<file path="config.mk">
export PLATFORM = asap7
export DESIGN_NAME = apb_master_arbiter
export DESIGN_NICKNAME = d
export VERILOG_FILES = /design/src/rtl/apb_ctrl_pkg.sv /design/src/rtl/apb_rr_arbiter.sv /design/src/rtl/apb_master_arbiter.sv
export SDC_FILE = /design/constraint.sdc
export NUM_CORES = 1
export LEC_CHECK = 0
export BUFFER_PORTS_ARGS = -buffer_cell BUFx2_ASAP7_75t_R
export CAP_MARGIN = 20
export CORE_MARGIN = 1
export CORE_UTILIZATION = 44
export CORNER = TC
export CTS_CLUSTER_DIAMETER = 10
export DETAILED_ROUTE_END_ITERATION = 6
export HOLD_SLACK_MARGIN = 5.0
export PLACE_DENSITY = 0.79
export SETUP_SLACK_MARGIN = 40.0
export SYNTH_ARGS = -nofsm -noshare
export SYNTH_HDL_FRONTEND = slang
export SYNTH_SLANG_ARGS = --single-unit
export TNS_END_PERCENT = 20
</file>
<file path="constraint.sdc">
# times in ps, capacitances in fF
create_clock -name pclk -period 230 [get_ports pclk]
set_input_delay 23 -clock pclk [delete_from_list [all_inputs] [get_ports pclk]]
set_output_delay 23 -clock pclk [all_outputs]
set_load 3 [all_outputs]
</file>
<file path="src/rtl/apb_ctrl_pkg.sv">
// rtl/apb_ctrl_pkg.sv - shared FSM states, slave count and select decoder for the APB master
package apb_ctrl_pkg;

   typedef enum logic [1:0] {
      IDLE   = 2'd0,
      SETUP  = 2'd1,
      ACCESS = 2'd2
   } apb_state_e;

   localparam int APB_NUM_SLAVES = 8;

   // One-hot slave select from a 3-bit slave index.
   function automatic logic [APB_NUM_SLAVES-1:0] apb_slave_dec(input logic [2:0] idx);
      logic [APB_NUM_SLAVES-1:0] sel;
      sel      = '0;
      sel[idx] = 1'b1;
      return sel;
   endfunction

endpackage

</file>
<file path="src/rtl/apb_rr_arbiter.sv">
// rtl/apb_rr_arbiter.sv - round-robin requester arbiter with pointer advanced on accept
module apb_rr_arbiter #(
   parameter int NUM_REQ = 2,
   parameter int IDX_W   = 1
) (
   input  logic               clk_i,
   input  logic               rst_ni,
   input  logic [NUM_REQ-1:0] req_i,
   input  logic               accept_i,
   output logic [NUM_REQ-1:0] gnt_o,
   output logic [IDX_W-1:0]   gnt_idx_o
);

   logic [IDX_W-1:0] ptr_q, ptr_d;

   // First asserted request at or after the pointer wins, wrapping around.
   always_comb begin
      int   j;
      logic found;
      j         = 0;
      found     = 1'b0;
      gnt_o     = '0;
      gnt_idx_o = '0;
      for (int k = 0; k < NUM_REQ; k++) begin
         j = int'(ptr_q) + k;
         if (j >= NUM_REQ) j = j - NUM_REQ;
         if (!found && req_i[j]) begin
            found     = 1'b1;
            gnt_o[j]  = 1'b1;
            gnt_idx_o = IDX_W'(j);
         end
      end
   end

   // After an accepted grant the pointer moves just past the winner.
   always_comb begin
      int nxt;
      nxt = int'(gnt_idx_o) + 1;
      if (nxt >= NUM_REQ) nxt = 0;
      ptr_d = accept_i ? IDX_W'(nxt) : ptr_q;
   end

   // Pointer register; restarts at requester 0.
   always_ff @(posedge clk_i or negedge rst_ni) begin
      if (!rst_ni) ptr_q <= '0;
      else         ptr_q <= ptr_d;
   end

endmodule

</file>
<file path="src/rtl/apb_master_arbiter.sv">
// rtl/apb_master_arbiter.sv - multi-requester APB master, optional ACCESS timeout via APB_TIMEOUT_EN
module apb_master_arbiter
   import apb_ctrl_pkg::*;
#(
   parameter int ADDR_WIDTH     = 32,
   parameter int DATA_WIDTH     = 32,
   parameter int NUM_REQ        = 2,
   parameter int SEL_LSB        = 12,
   parameter int TIMEOUT_CYCLES = 16
) (
   input  logic                          pclk,
   input  logic                          presetn,
   input  logic [NUM_REQ-1:0]            req_valid,
   output logic [NUM_REQ-1:0]            req_ready,
   input  logic [NUM_REQ*ADDR_WIDTH-1:0] req_addr,
   input  logic [NUM_REQ-1:0]            req_write,
   input  logic [NUM_REQ*DATA_WIDTH-1:0] req_wdata,
   output logic [NUM_REQ-1:0]            rsp_valid,
   output logic [DATA_WIDTH-1:0]         rsp_rdata,
   output logic                          rsp_err,
   output logic [APB_NUM_SLAVES-1:0]     psel,
   output logic [ADDR_WIDTH-1:0]         paddr,
   output logic                          pwrite,
   output logic                          penable,
   output logic [DATA_WIDTH-1:0]         pwdata,
   input  logic [DATA_WIDTH-1:0]         prdata,
   input  logic                          pready,
   input  logic                          pslverr
);

   localparam int IDX_W = (NUM_REQ > 1) ? $clog2(NUM_REQ) : 1;
   localparam logic [1:0] ST_IDLE   = IDLE;
   localparam logic [1:0] ST_SETUP  = SETUP;
   localparam logic [1:0] ST_ACCESS = ACCESS;

   logic [1:0]                state_q, state_d;
   logic [IDX_W-1:0]          gidx_q, arb_idx;
   logic [NUM_REQ-1:0]        arb_gnt, gnt_onehot;
   logic [APB_NUM_SLAVES-1:0] psel_q;
   logic [ADDR_WIDTH-1:0]     paddr_q, win_addr;
   logic [DATA_WIDTH-1:0]     pwdata_q, win_wdata, rsp_rdata_q;
   logic [NUM_REQ-1:0]        rsp_valid_q;
   logic                      pwrite_q, penable_q, rsp_err_q, win_write;
   logic                      hs, done, timeout_hit;

   apb_rr_arbiter #(.NUM_REQ(NUM_REQ), .IDX_W(IDX_W)) u_arb (
      .clk_i     (pclk),
      .rst_ni    (presetn),
      .req_i     (req_valid),
      .accept_i  (hs),
      .gnt_o     (arb_gnt),
      .gnt_idx_o (arb_idx)
   );

   // Only the arbitration winner sees ready, and only while idle and out of reset.
   assign req_ready = (presetn && state_q == ST_IDLE) ? arb_gnt : '0;
   assign hs        = presetn && (state_q == ST_IDLE) && (|req_valid);
   assign done      = (state_q == ST_ACCESS) && (pready || timeout_hit);

   // Select the winning requester's command fields.
   always_comb begin
      win_addr  = '0;
      win_wdata = '0;
      win_write = 1'b0;
      for (int i = 0; i < NUM_REQ; i++) begin
         if (arb_gnt[i]) begin
            win_addr  = req_addr[i*ADDR_WIDTH +: ADDR_WIDTH];
            win_wdata = req_wdata[i*DATA_WIDTH +: DATA_WIDTH];
            win_write = req_write[i];
         end
      end
   end

   // Completion pulse goes back to the requester that owns the transfer.
   always_comb begin
      gnt_onehot         = '0;
      gnt_onehot[gidx_q] = 1'b1;
   end

`ifdef APB_TIMEOUT_EN
   localparam int CNT_W = $clog2(TIMEOUT_CYCLES + 1);
   logic [CNT_W-1:0] to_cnt_q;

   assign timeout_hit = (state_q == ST_ACCESS) && !pready &&
                        (to_cnt_q == CNT_W'(TIMEOUT_CYCLES - 1));

   // Count consecutive pready-low ACCESS cycles; zero in every other state.
   always_ff @(posedge pclk or negedge presetn) begin
      if (!presetn)                                     to_cnt_q <= '0;
      else if (state_q == ST_ACCESS && !pready && !timeout_hit) to_cnt_q <= to_cnt_q + 1'b1;
      else                                              to_cnt_q <= '0;
   end
`else
   logic unused_timeout_cfg;
   assign unused_timeout_cfg = (TIMEOUT_CYCLES == 0);
   assign timeout_hit        = 1'b0;
`endif

   // IDLE -> SETUP on handshake, SETUP -> ACCESS always, ACCESS -> IDLE on completion.
   always_comb begin
      state_d = state_q;
      case (state_q)
         ST_IDLE:   if (hs)   state_d = ST_SETUP;
         ST_SETUP:            state_d = ST_ACCESS;
         ST_ACCESS: if (done) state_d = ST_IDLE;
         default:             state_d = ST_IDLE;
      endcase
   end

   // APB bus registers and response registers; reset drops any in-flight transfer.
   always_ff @(posedge pclk or negedge presetn) begin
      if (!presetn) begin
         state_q     <= ST_IDLE;
         gidx_q      <= '0;
         psel_q      <= '0;
         paddr_q     <= '0;
         pwrite_q    <= 1'b0;
         penable_q   <= 1'b0;
         pwdata_q    <= '0;
         rsp_valid_q <= '0;
         rsp_rdata_q <= '0;
         rsp_err_q   <= 1'b0;
      end else begin
         state_q     <= state_d;
         rsp_valid_q <= '0;
         rsp_rdata_q <= '0;
         rsp_err_q   <= 1'b0;
         if (hs) begin
            gidx_q   <= arb_idx;
            paddr_q  <= win_addr;
            pwrite_q <= win_write;
            psel_q   <= apb_slave_dec(win_addr[SEL_LSB+2:SEL_LSB]);
            if (win_write) pwdata_q <= win_wdata;
         end
         if (state_q == ST_SETUP) penable_q <= 1'b1;
         if (done) begin
            psel_q      <= '0;
            penable_q   <= 1'b0;
            rsp_valid_q <= gnt_onehot;
            rsp_rdata_q <= (pwrite_q || timeout_hit) ? '0 : prdata;
            rsp_err_q   <= timeout_hit ? 1'b1 : pslverr;
         end
      end
   end

   assign psel      = psel_q;
   assign paddr     = paddr_q;
   assign pwrite    = pwrite_q;
   assign penable   = penable_q;
   assign pwdata    = pwdata_q;
   assign rsp_valid = rsp_valid_q;
   assign rsp_rdata = rsp_rdata_q;
   assign rsp_err   = rsp_err_q;

endmodule

</file>
Yosys cells after proc, flatten, opt, wreduce, memory -nomap -nowiden:

Cells that the tools add are included.

* flip-flop bits (word level): 113
* input port bits: 168
* output and inout port bits: 111
* word-level logic and storage cells: 86

* $add $sub $neg: 4
* order comparisons: 11
* equality and inequality tests: 4
* multiplexer cells: 40
* bitwise logic cells: 1
* reductions and logical operators: 15

Operator list (number)
* 32-bit two-way mux: 8
* 32-bit by 1-bit >= comparator with 1-bit output (second input constant): 2
* 32-bit by 3-bit < comparator with 1-bit output (second input constant): 2
* 32-bit by 3-bit >= comparator with 1-bit output (second input constant): 1
* 32-bit by 3-bit subtractor with 32-bit output (second input constant): 1
* 1-bit two-way mux: 19
* 8-bit two-way mux: 2
* 2-bit two-way mux: 6
* 1-bit logical AND: 8
* 2-bit case mux with 3 select lines: 1
* 1-bit by 1-bit adder with 2-bit output (second input constant): 2
* 3-bit by 4-bit < comparator with 1-bit output (second input constant): 1
* 2-bit AND reduction: 2
* 2-bit nonzero test: 2
* 1-bit demux with 1-bit select: 3
* 1-bit demux with 3-bit select: 1
* 3-bit by 1-bit >= comparator with 1-bit output (second input constant): 1
* 1-bit by 2-bit subtractor with 3-bit output (second input constant): 1
* 2-bit by 1-bit == test with 1-bit output (second input constant): 1
* 2-bit == test (second input constant): 1
* 1-bit by 2-bit >= comparator with 1-bit output (second input constant): 1
* 2-bit >= comparator (second input constant): 1
* 2-bit zero test: 1
* 1-bit by 2-bit < comparator with 1-bit output (second input constant): 1
* 6 further kinds: 6

Depth between registers and ports, before layout:

Gate-level depths: netlist of run 1.

* depth in word-level cells: 17
* gate-level depth with buffers: 7
* gate-level depth less buffers: 6

Cells and area by module:

From an unflattened synthesis of run 1, not the netlist that was laid out.

* cell total of the unflattened synthesis: 556
* area, all modules: 80.336 um2

Modules (own cells, without submodules)
* apb_master_arbiter: times used 1, cells an instance 546, area an instance 79.126 um2, sequential area each 42.457 um2
* apb_rr_arbiter: times used 1, cells an instance 10, area an instance 1.210 um2, sequential area each 0.379 um2

Worst setup path before layout of run 1:

Ideal clock, no wire load.

* path kind: register to register
* from: reg state_q[1]
* to: reg pwdata_q[10] (netlist: pwdata[10])
* setup time: 18.9 ps
* arrival: 232.2 ps
* required time: 211.1 ps
* path slack: -21.1 ps
* cell stages (with the launch flop): 8
* path buffers: 2
* period minus slack after synthesis: 251.1 ps
* cells stage by stage: DFFASRHQNx1 AND3x4 OAI21x1 INVx2 BUFx6f OA21x2 BUFx6f OA21x2

* longest elaborated chain between the ends: 4

Ends and longest elaborated chain
* start: declaration: RTL line apb_master_arbiter.sv:36 `logic [1:0] state_q, state_d;`
* start signal: assignment: RTL line apb_master_arbiter.sv:124 `state_q <= state_d;`
* 2-bit zero test: RTL line apb_master_arbiter.sv:57 `assign hs = presetn && (state_q == ST_IDLE) && (|req_valid);`
* 1-bit logical AND (2 in a row): RTL line apb_master_arbiter.sv:57
* 2-bit AND reduction (no line)
* end signal: assignment: RTL line apb_master_arbiter.sv:133 `if (win_write) pwdata_q <= win_wdata;`
* end: declaration: RTL line apb_master_arbiter.sv:41 `logic [DATA_WIDTH-1:0] pwdata_q, win_wdata, rsp_rdata_q;`

No other way between the ends.
A chain may end at the register's enable or synchronous reset.

Final worst setup path of run 1:

* from: reg u_arb.ptr_q
* to: reg pwdata_q[9] (netlist: pwdata[9])

* longest elaborated chain between the ends: 12
* elaborated cells between the ends (all ways): 34
* those cells by class: add/sub: 3; order compare: 6; mux: 19; bitwise: 1; reduce/logical: 5

Ends and longest elaborated chain
* start: declaration: RTL line apb_rr_arbiter.sv:14 `logic [IDX_W-1:0] ptr_q, ptr_d;`
* start signal: assignment: RTL line apb_rr_arbiter.sv:46 `else ptr_q <= ptr_d;`
* 1-bit by 1-bit adder with 2-bit output (tied with other cells): RTL line apb_rr_arbiter.sv:25 `j = int'(ptr_q) + k;`
* 32-bit by 3-bit subtractor with 32-bit output (tied with other cells): RTL line apb_rr_arbiter.sv:26 `if (j >= NUM_REQ) j = j - NUM_REQ;`
* 32-bit two-way mux (tied with other cells): RTL line apb_rr_arbiter.sv:26
* 32-bit by 1-bit >= comparator with 1-bit output (implied by the code) (tied with other cells): RTL line apb_rr_arbiter.sv:29 `gnt_o[j] = 1'b1;`
* 1-bit logical AND (implied by the code) (tied with other cells): RTL line apb_rr_arbiter.sv:29
* 1-bit two-way mux (implied by the code) (tied with other cells): RTL line apb_rr_arbiter.sv:29
* 1-bit demux with 1-bit select (tied with other cells): RTL line apb_rr_arbiter.sv:29
* 2-bit bitwise OR (no line) or 1-bit logical AND (tied branches)
* 2-bit two-way mux (*): RTL line apb_rr_arbiter.sv:27 `if (!found && req_i[j]) begin`
* 1-bit two-way mux (2 in a row): RTL line apb_master_arbiter.sv:66 `if (arb_gnt[i]) begin`
* 2-bit AND reduction (no line)

Mark *: on every way between the ends. The rest lies on a longest branch, timed or not. The select of a mux whose other input is x is not followed.

==> results of run 1 <==
timing repair:
action                     4_1_cts  5_1_grt
setup endpoints to repair      220      220
hold endpoints to repair       220      113
setup buffers                    4        2
hold buffers                   200      164
gates cloned                     4        0
gates resized for setup        135        5
pin swaps                       38       41
routing by layer:
metal / wire [um] / up-vias / part of all wire [%]
M1: - / 3058 / -
M2: 767 / 4408 / 25
M3: 1550 / 1096 / 51
M4: 456 / 262 / 15
M5: 245 / 2 / 8.1
M6: 0 / 2 / 0
M7: 3 / - / 0.099
cells in the mapped netlist (3+ instances only):
cell         instances
OR3x1                4
AND2x2               9
NAND2x1              8
AOI21x1              5
OA21x2              69
DFFASRHQNx1        113
BUFx6f               8
AO32x1               5
AO221x1             61
OR4x1                3
INVx1              113
BUFx3                4
AND4x1               3
AND3x1              35
BUFx2               24
through the flow:
stage | std cells | setup TNS [ps] | utilization, % | setup slack, ps
final | 1360 | -2682 | 81.9 | -48.5
after floorplan | 589 | -913 | - | -20.9
after global routing | 1360 | -3090 | 81.9 | -53.4
after global placement | 955 | -335 | 61.0 | -8.41
after detailed placement | 955 | -563 | 61.0 | -11.6
after CTS | 1194 | -2506 | 74.6 | -45.7
flip-flops by register name, summed over array words and instances, names as in the netlist:
register and count:
psel 8, rsp_valid 2, penable 1, gidx_q 1
u_arb.ptr_q 1, rsp_err 1, rsp_rdata 32, pwrite 1
pwdata 32, paddr 32, state_q 2
cell type report:
cell class | count | area (um2)
timing repair buffer | 681 | 53.2
multi-input combinational | 211 | 24.1
tie | 113 | 4.94
clock inverter | 6 | 0.510
inverter | 115 | 5.10
tap | 96 | 2.80
clock buffer | 25 | 4.68
sequential | 113 | 42.8
fill | 564 | 30.5
placed cells by master, fill, tap and decap left out, drive strengths merged:
cell type	count
INV	121
OAI21	2
NAND2	8
AND4	3
OA21	69
BUF	706
AO32	5
DFFASRHQN	113
AO21	1
AOI22	2
AOI21	5
AND3	36
OA211	1
AND2	9
NOR2	2
TIEHI	113
OR4	3
OR3	4
AO221	61
worst max-delay path: stages, from the launching register on:
cell and delay (ps):
DFFASRHQNx1 64, BUFx3 28, NAND2x2 11, BUFx3 19
AND3x2 32, OAI21x1 24, BUFx3 34, AO221x1 36
OA21x2 20
cells by family (layout without fill, tap and decap cells):
| logic type | Yosys count | count (layout) | synth area share (%) |
|---|---|---|---|
| buf+inv | 152 | 827 | 11.2 |
| compound gates | 146 | 146 | 23.8 |
| flops | 113 | 113 | 57.1 |
| simple gates | 65 | 65 | 7.85 |
| other cells | 1 | 113 | 0.0583 |
power by group through the flow:
stage / Clock [mW] / Sequential (mW) / Combinational, mW
2_1_floorplan: 0 / 0.860 / 0.694
3_3_place_gp: 0 / 0.862 / 1.04
3_5_place_dp: 0 / 0.865 / 1.04
4_1_cts: 0.675 / 0.854 / 1.21
5_1_grt: 0.699 / 0.876 / 1.35
6_report: 0.679 / 0.870 / 1.32
final timing paths:
| kind | to | slack (ps) | cells after the start |
|---|---|---|---|
| max in group asynchronous | rsp_rdata[6] | 133 | 4 |
| hold reg to reg | penable | 58 | 1 |
| hold / removal | paddr[7] | 4 | 4 |
| setup reg to reg | pwdata[9] | -49 | 8 |
| setup / recovery | pwdata[9] | -49 | 8 |
| min in group pclk | rsp_rdata[14] | 9 | 5 |
==> metrics.txt, run 1 <==
run status=finished, violations left; violations in the final reports=setup timing; post-detailed-route via-to-cell ratio=6.49; switching part of the total power=approximately a third; remaining global-route overflow=0; M3 layer usage reported by global route=between 20% and 30%; global-route wire length before repair=3690 um; Syn. warnings=1; post-synthesis cell count=~480; Port Buffers=between 200 and 300; Highest Clock Rate=3.59 GHz; diodes inserted=0; M4 track demand over resource in global routing=approximately 4.6%; type of destination of the critical path=flip-flop; top-level I/O count=279; internal power component=between 1.5 and 2 mW; class of the worst hold path=input pin to asynchronous set/reset pin; die width=~15 um; WL final=3030 um; number of DRC markers after the initial detailed-route iteration=~350; dominant cell type by area after synthesis=DFFASRHQNx1; final weighted congestion in routability-driven placement=a little under 0.6; power per cell area=20700 nW/um2; Clock Power Share=between 20% and 30%; crit path max fanout=8; clock tree buffer depth=2; most heavily used metal layer in global routing=M3; proportion of layout cells with a drive suffix above 1=between 60% and 70%; proportion of netlist area held by the largest area contributor=a little under three fifths; Pins Over Slew Limit=0; launch instance of the worst register-to-register path=u_arb.ptr_q; number of register bits inferred by synthesis=roughly 110; synth-to-layout area growth=84.1%; Fin Clk Skew=roughly 4.3 ps; sequential share of power=a little over 30%; clock transition at the registers of the reported paths=14 ps; remaining number of nets flagged by the antenna check after routing=0; VDD IR max=7.76 mV; DRC violation count after routing=0; final count of negative-setup-slack endpoints=73; switching power=a little over 1 mW; combinational fraction of design power=between 40% and 50%; final worst-path cycle share=121%; global routing usage on M2=26.2%; number of global-route vias before repair=roughly 7200; clock tree from TritonCTS=done; Total Nets Final=1420; Critical Path Start=u_arb.ptr_q; pin count of the biggest net entering global routing=approximately 110; area of the placeable core=between 150 and 200 um2; area of the mapped netlist=about 75 um2; Worst-Skew Late Latency=between 80 and 90 ps; smallest hold slack=approximately 3.6 ps; total clock buffers created by CTS=17; area of all placed cells without fillers=around 140 um2; Worst EP arrival=around 350 ps; mean instance size in the synthesized netlist=about 0.16 um2; required arrival time at the worst endpoint=between 300 and 400 ps; max-cap violations=0; CP Class=flip-flop to flip-flop; sequential area share after synthesis=a little under three fifths; Total Die Area=between 200 and 250 um2; Sink Count=between 100 and 150; RSZ-0062 raised after global routing=true; fin crit period=about 280 ps; level count of the clock H-tree=4; count of vias placed by the detailed router=about 9000; remaining max-slew budget at the tightest pin=12.8%; fraction of registers with async set/reset=between 90% and 100%; vertical die dimension=around 15 um; WL/cell=2.23 um; total power consumption of the routed design=approximately 2.9 mW; Initial Util=about 44%; final hold violation count=0; total routing resource utilization after global routing=between 10% and 20%; length of the first detailed-routing pass in iterations=4; P_leak=110 nW; transition at the pin with the smallest max-transition slack=around 280 ps; worst setup margin=-48.5 ps; count of standard-cell rows=48; top post-synthesis cells by area=DFFASRHQNx1 57%, AO221x1 12%, OA21x2 9.4%; type of element launching the critical path=flip-flop; Cell Area, Placed=103 um2; dominant register cell in the synthesized netlist=DFFASRHQNx1; count of unique library cells instantiated by Yosys=24; clock tree root buffer cell=BUFx4; DP HPWL=1510 um
(Power assumes the default switching activity.)
==> run 2, diff against run 1 <==
- ABC_AREA: default -> 1
- CORE_UTILIZATION: 44 -> 45
- SKIP_CTS_REPAIR_TIMING: default -> 1
==> metrics.txt, run 2 <==
type of destination of the critical path=primary output; required arrival time at the worst endpoint=a little over 200 ps; remaining number of nets flagged by the antenna check after routing=0; WL/cell=2.05 um; VDD IR max=8.83 mV; commonest cells after routing, fill and taps aside=394 x BUFx2, 113 x DFFASRHQNx1, 113 x TIEHIx1; remaining global-route overflow=0; pin count of the biggest net entering global routing=about 110; number of global-route vias before repair=6131; area of the placeable core=183 um2; commonest cells in the synthesized netlist=125 x INVx1, 113 x DFFASRHQNx1, 61 x AOI22x1, 44 x OAI21x1, 39 x NOR2x1; final weighted congestion in routability-driven placement=0.562; proportion of netlist area held by the largest area contributor=51.6%; final worst-path cycle share=123%; cell count after placement=between 1000 and 1500; fin crit period=roughly 280 ps; most common cell type on the critical path=BUFx6f; Total Nets Final=1373; clock tree buffer depth=2; post-detailed-route via-to-cell ratio=slightly above 6; sequence of cells on the critical path=NAND3x1 > NOR2x1 > BUFx6f > INVx5 > NOR2x2 > BUFx6f; violations in the final reports=hold timing, setup timing; Port Buffers=about 280; number of register bits inferred by synthesis=between 100 and 150; crit path max fanout=4; Highest Clock Rate=3.53 GHz; most common cell in the netlist=INVx1; clock tree root buffer cell=BUFx4; Sink Count=113; top post-synthesis cells by area=DFFASRHQNx1 52%, AOI22x1 11%, INVx1 6.6%; mean instance size in the synthesized netlist=between 0.15 and 0.2 um2; final count of negative-setup-slack endpoints=75; dominant register cell in the synthesized netlist=DFFASRHQNx1; Total Die Area=between 200 and 250 um2; sequential area share after synthesis=51.6%; die width=~16 um; RSZ-0062 raised after global routing=true; power per cell area=21500 nW/um2; proportion of layout cells with a drive suffix above 1=roughly 56%; fill cell count=between 600 and 700; most common cell after layout, fill and taps aside=BUFx2; area of the mapped netlist=roughly 83 um2; count of standard-cell rows=50; P_leak=approximately 120 nW; length of the first detailed-routing pass in iterations=3; clock tree from TritonCTS=done; run status=finished, violations left; count of unique library cells instantiated by Yosys=21; CP Class=flip-flop to primary output; level count of the clock H-tree=4; Worst EP arrival=260 ps; class of the worst hold path=input pin to flip-flop; diodes inserted=0; Syn. warnings=1; top-level I/O count=approximately 280; fraction of registers with async set/reset=100%; global-route wire length before repair=3030 um; cell with the largest stage delay on the worst path=DFFASRHQNx1; Worst-Skew Late Latency=between 80 and 90 ps; number of DRC markers after the initial detailed-route iteration=~180; max-cap violations=0; setup slack, reg-to-reg=-51 ps; biggest cell delay along the critical path=approximately 65 ps; Initial Util=between 40% and 50%; count of vias placed by the detailed router=8114; DRC violation count after routing=0; Fin Clk Skew=between 4 and 5 ps; clock transition at the registers of the reported paths=16 ps; DP HPWL=approximately 1500 um; synth-to-layout area growth=74.8%; worst setup margin=-53.2 ps; type of element launching the critical path=flip-flop; total routing resource utilization after global routing=under 10%; final hold violation count=94; Pins Over Slew Limit=0; dominant cell type by area after synthesis=DFFASRHQNx1; Finished Core Util=79.3%; WL final=approximately 2700 um; fin cells=1318; vertical die dimension=around 16 um; total clock buffers created by CTS=17; post-synthesis cell count=between 500 and 600; smallest hold slack=-37.6 ps; transition at the pin with the smallest max-transition slack=around 210 ps; remaining max-slew budget at the tightest pin=about a third
==> run 2: changes by cell type in the layout (fill, tap and decap cells not counted), moves of 41 or more <==
cell | previous run | this run
OA21x2 | 69 | 1
AOI22x1 | 2 | 61
AO221x1 | 61 | 0
BUFx2 | 532 | 394
OAI21x1 | 2 | 44
INVx2 | 5 | 46
==> run 2: final timing paths <==
check,depth (start not counted),from,to
min in group asynchronous,4,presetn,psel[7]
worst max register to register,9,u_arb.ptr_q,pwdata[22]
max in group asynchronous,5,presetn,pwdata[30]
worst max-delay path,6,state_q[0],req_ready[0]
worst min-delay path,3,req_addr[22],paddr[22]
worst min register to register,1,gidx_q,rsp_valid[1]
==> run 2: cell type report <==
class                      count  area, um2  area share, %
clock inverter                14       2.33           1.61
multi-input combinational    276       32.8           22.6
tap                          100       2.92           2.01
tie                          113       4.94           3.41
inverter                     125       6.34           4.37
sequential                   113       42.8           29.5
clock buffer                  18       3.57           2.46
timing repair buffer         559       49.4           34.0
==> run 2: kinds of logic after synthesis <==
logic type             share of synthesized area [%]
AND/OR/NAND/NOR                                 15.5
other                                         0.0527
AO/OA/AOI/OAI                                   22.4
buffers and inverters                           10.4
flip-flops                                      51.6
==> run 2: stage by stage <==
step | TNS, ps | instance area (um2) | hold WS, ps | worst slack (ps) | total power, mW
floorplan | -994 | 88.3 | 1.84 | -21.9 | 1.69
detailed placement | -568 | 112 | 43.5 | -19.5 | 2.07
global route | -2653 | 145 | -41.6 | -66.2 | 3.22
CTS | -685 | 118 | -46.2 | -95.5 | 2.73
global placement | -443 | 112 | 43.3 | -18.1 | 2.06
finish | -2023 | 145 | -37.6 | -53.2 | 3.13
==> run 2: critical path: cells and delay by family, from the launching register on <==
family	cells	cell delay (ps)
simple gates	3	59
buf+inv	3	53
flops	1	65
==> run 2: routing by layer <==
metal / global-route usage, % / up-vias / routed length [um]
M1: - / 2943 / -
M2: 21.5 / 4255 / 794
M3: 17.0 / 786 / 1360
M4: 6.21 / 130 / 451
M5: 3.73 / 0 / 101
M6: 0 / 0 / 0
M7: 0 / - / 0
==> run 2: report_power, final <==
part           internal, mW  switching (mW)
logic                 0.744           0.869
clock network         0.361           0.303
registers             0.759          0.0901
==> run 3, diff against run 2 <==
- MAX_ROUTING_LAYER: default -> M5
==> metrics.txt, run 3 (synthesis gave the netlist of run 2 again) <==
run status=finished, violations left; violations in the final reports=hold timing, setup timing; Sink Count=113; proportion of layout cells with a drive suffix above 1=a little under three fifths; area of the placeable core=roughly 180 um2; Fin Clk Skew=approximately 4.7 ps; Port Buffers=approximately 280; Total Die Area=between 200 and 250 um2; Worst-Skew Late Latency=82 ps; crit path max fanout=4; count of vias placed by the detailed router=8163; total clock buffers created by CTS=17; fill cell count=between 600 and 700; final worst-path cycle share=131%; worst setup margin=-70.9 ps; CP Class=flip-flop to primary output; Post-Place Setup Slack=-26.9 ps; final hold violation count=94; startpoint of the lowest-slack hold path=req_wdata[11]; diodes inserted=0; required arrival time at the worst endpoint=about 210 ps; clock transition at the registers of the reported paths=16 ps; WL final=about 2800 um; Initial Util=between 40 and 50%; remaining global-route overflow=0; Highest Clock Rate=approximately 3.3 GHz; VDD IR max=8.02 mV; clock tree root buffer cell=BUFx4; DP HPWL=1540 um; commonest cells after routing, fill and taps aside=390 x BUFx2, 113 x DFFASRHQNx1, 113 x TIEHIx1; global-route wire length before repair=3070 um; synth-to-layout area growth=77.7%; max-cap violations=0; clock tree buffer depth=2; most common cell after layout, fill and taps aside=BUFx2; type of destination of the critical path=primary output; length of the first detailed-routing pass in iterations=5; Pins Over Slew Limit=0; level count of the clock H-tree=4; DRC violation count after routing=0; class of the worst hold path=input pin to flip-flop; remaining number of nets flagged by the antenna check after routing=0; number of DRC markers after the initial detailed-route iteration=about 250; number of global-route vias before repair=between 6000 and 7000; top-level I/O count=roughly 280; RSZ-0062 raised after global routing=true; WL/cell=2.09 um; final weighted congestion in routability-driven placement=a little over 0.6; Critical Path Start=state_q[1]; post-detailed-route via-to-cell ratio=just over 6; total routing resource utilization after global routing=roughly 13%; final count of negative-setup-slack endpoints=77; P_leak=between 100 and 150 nW; Worst EP arrival=approximately 280 ps; power per cell area=around 22000 nW/um2; pin count of the biggest net entering global routing=roughly 110; Total Nets Final=about 1400; die width=15.6 um; smallest hold slack=-37.9 ps; count of standard-cell rows=50; clock tree from TritonCTS=done; fin crit period=301 ps; type of element launching the critical path=flip-flop; total negative setup slack=-1809 ps; vertical die dimension=approximately 16 um; total power consumption of the routed design=between 3 and 4 mW; transition at the pin with the smallest max-transition slack=between 150 and 200 ps; launch instance of the worst register-to-register path=state_q[1]; remaining max-slew budget at the tightest pin=between 30% and 40%
-- run 3: area by class of cell --
cell class / count / area, um2 / share of cell area (%)
repair buffers: 573 / 51.6 / 34.9
flip-flops and latches: 113 / 42.8 / 29.0
multi-input cells: 277 / 33.1 / 22.4
inverters: 125 / 6.43 / 4.36
tie cells: 113 / 4.94 / 3.35
clock buffers: 20 / 3.95 / 2.68
well taps: 100 / 2.92 / 1.98
clock inverters: 12 / 1.78 / 1.21
-- run 3: final timing paths --
path                                 to  slack, ps  cells past startpoint
max                        req_ready[0]        -71                      6
min                          pwdata[11]        -38                      3
max reg2reg                  pwdata[23]        -33                      8
min reg2reg                rsp_valid[1]         52                      1
max in group asynchronous      paddr[8]         76                      6
min in group asynchronous       psel[7]          8                      5
-- run 3: metrics by stage --
step	util, %	cells	hold slack (ps)	area (um2)
after global routing	80.6	1333	-42.6	148
after floorplan	-	661	1.84	88.3
after detailed placement	61.3	1040	43.5	112
after global placement	61.3	1040	43.3	112
final	80.6	1333	-37.9	148
after CTS	64.4	1072	-46.4	118
-- run 3: per-layer routing --
| metal | track usage (%) | wire length (um) |
|---|---|---|
| M2 | 22.0 | 831 |
| M3 | 17.4 | 1400 |
| M4 | 6.47 | 446 |
| M5 | 3.48 | 110 |
| M6 | - | 0 |
| M7 | - | 0 |
-- run 3: worst max-delay path, stage by stage, from the launching register on --
cell and delay [ps]:
DFFASRHQNx1 72, NAND3x1 31, NOR2x1 25, BUFx6f 25, INVx5 9, NOR2x2 11
BUFx6f 21
-- run 3: power breakdown --
part / switching [mW] / internal, mW
registers: 0.0943 / 0.760
clock network: 0.285 / 0.383
logic: 0.891 / 0.795
total: 1.27 / 1.94
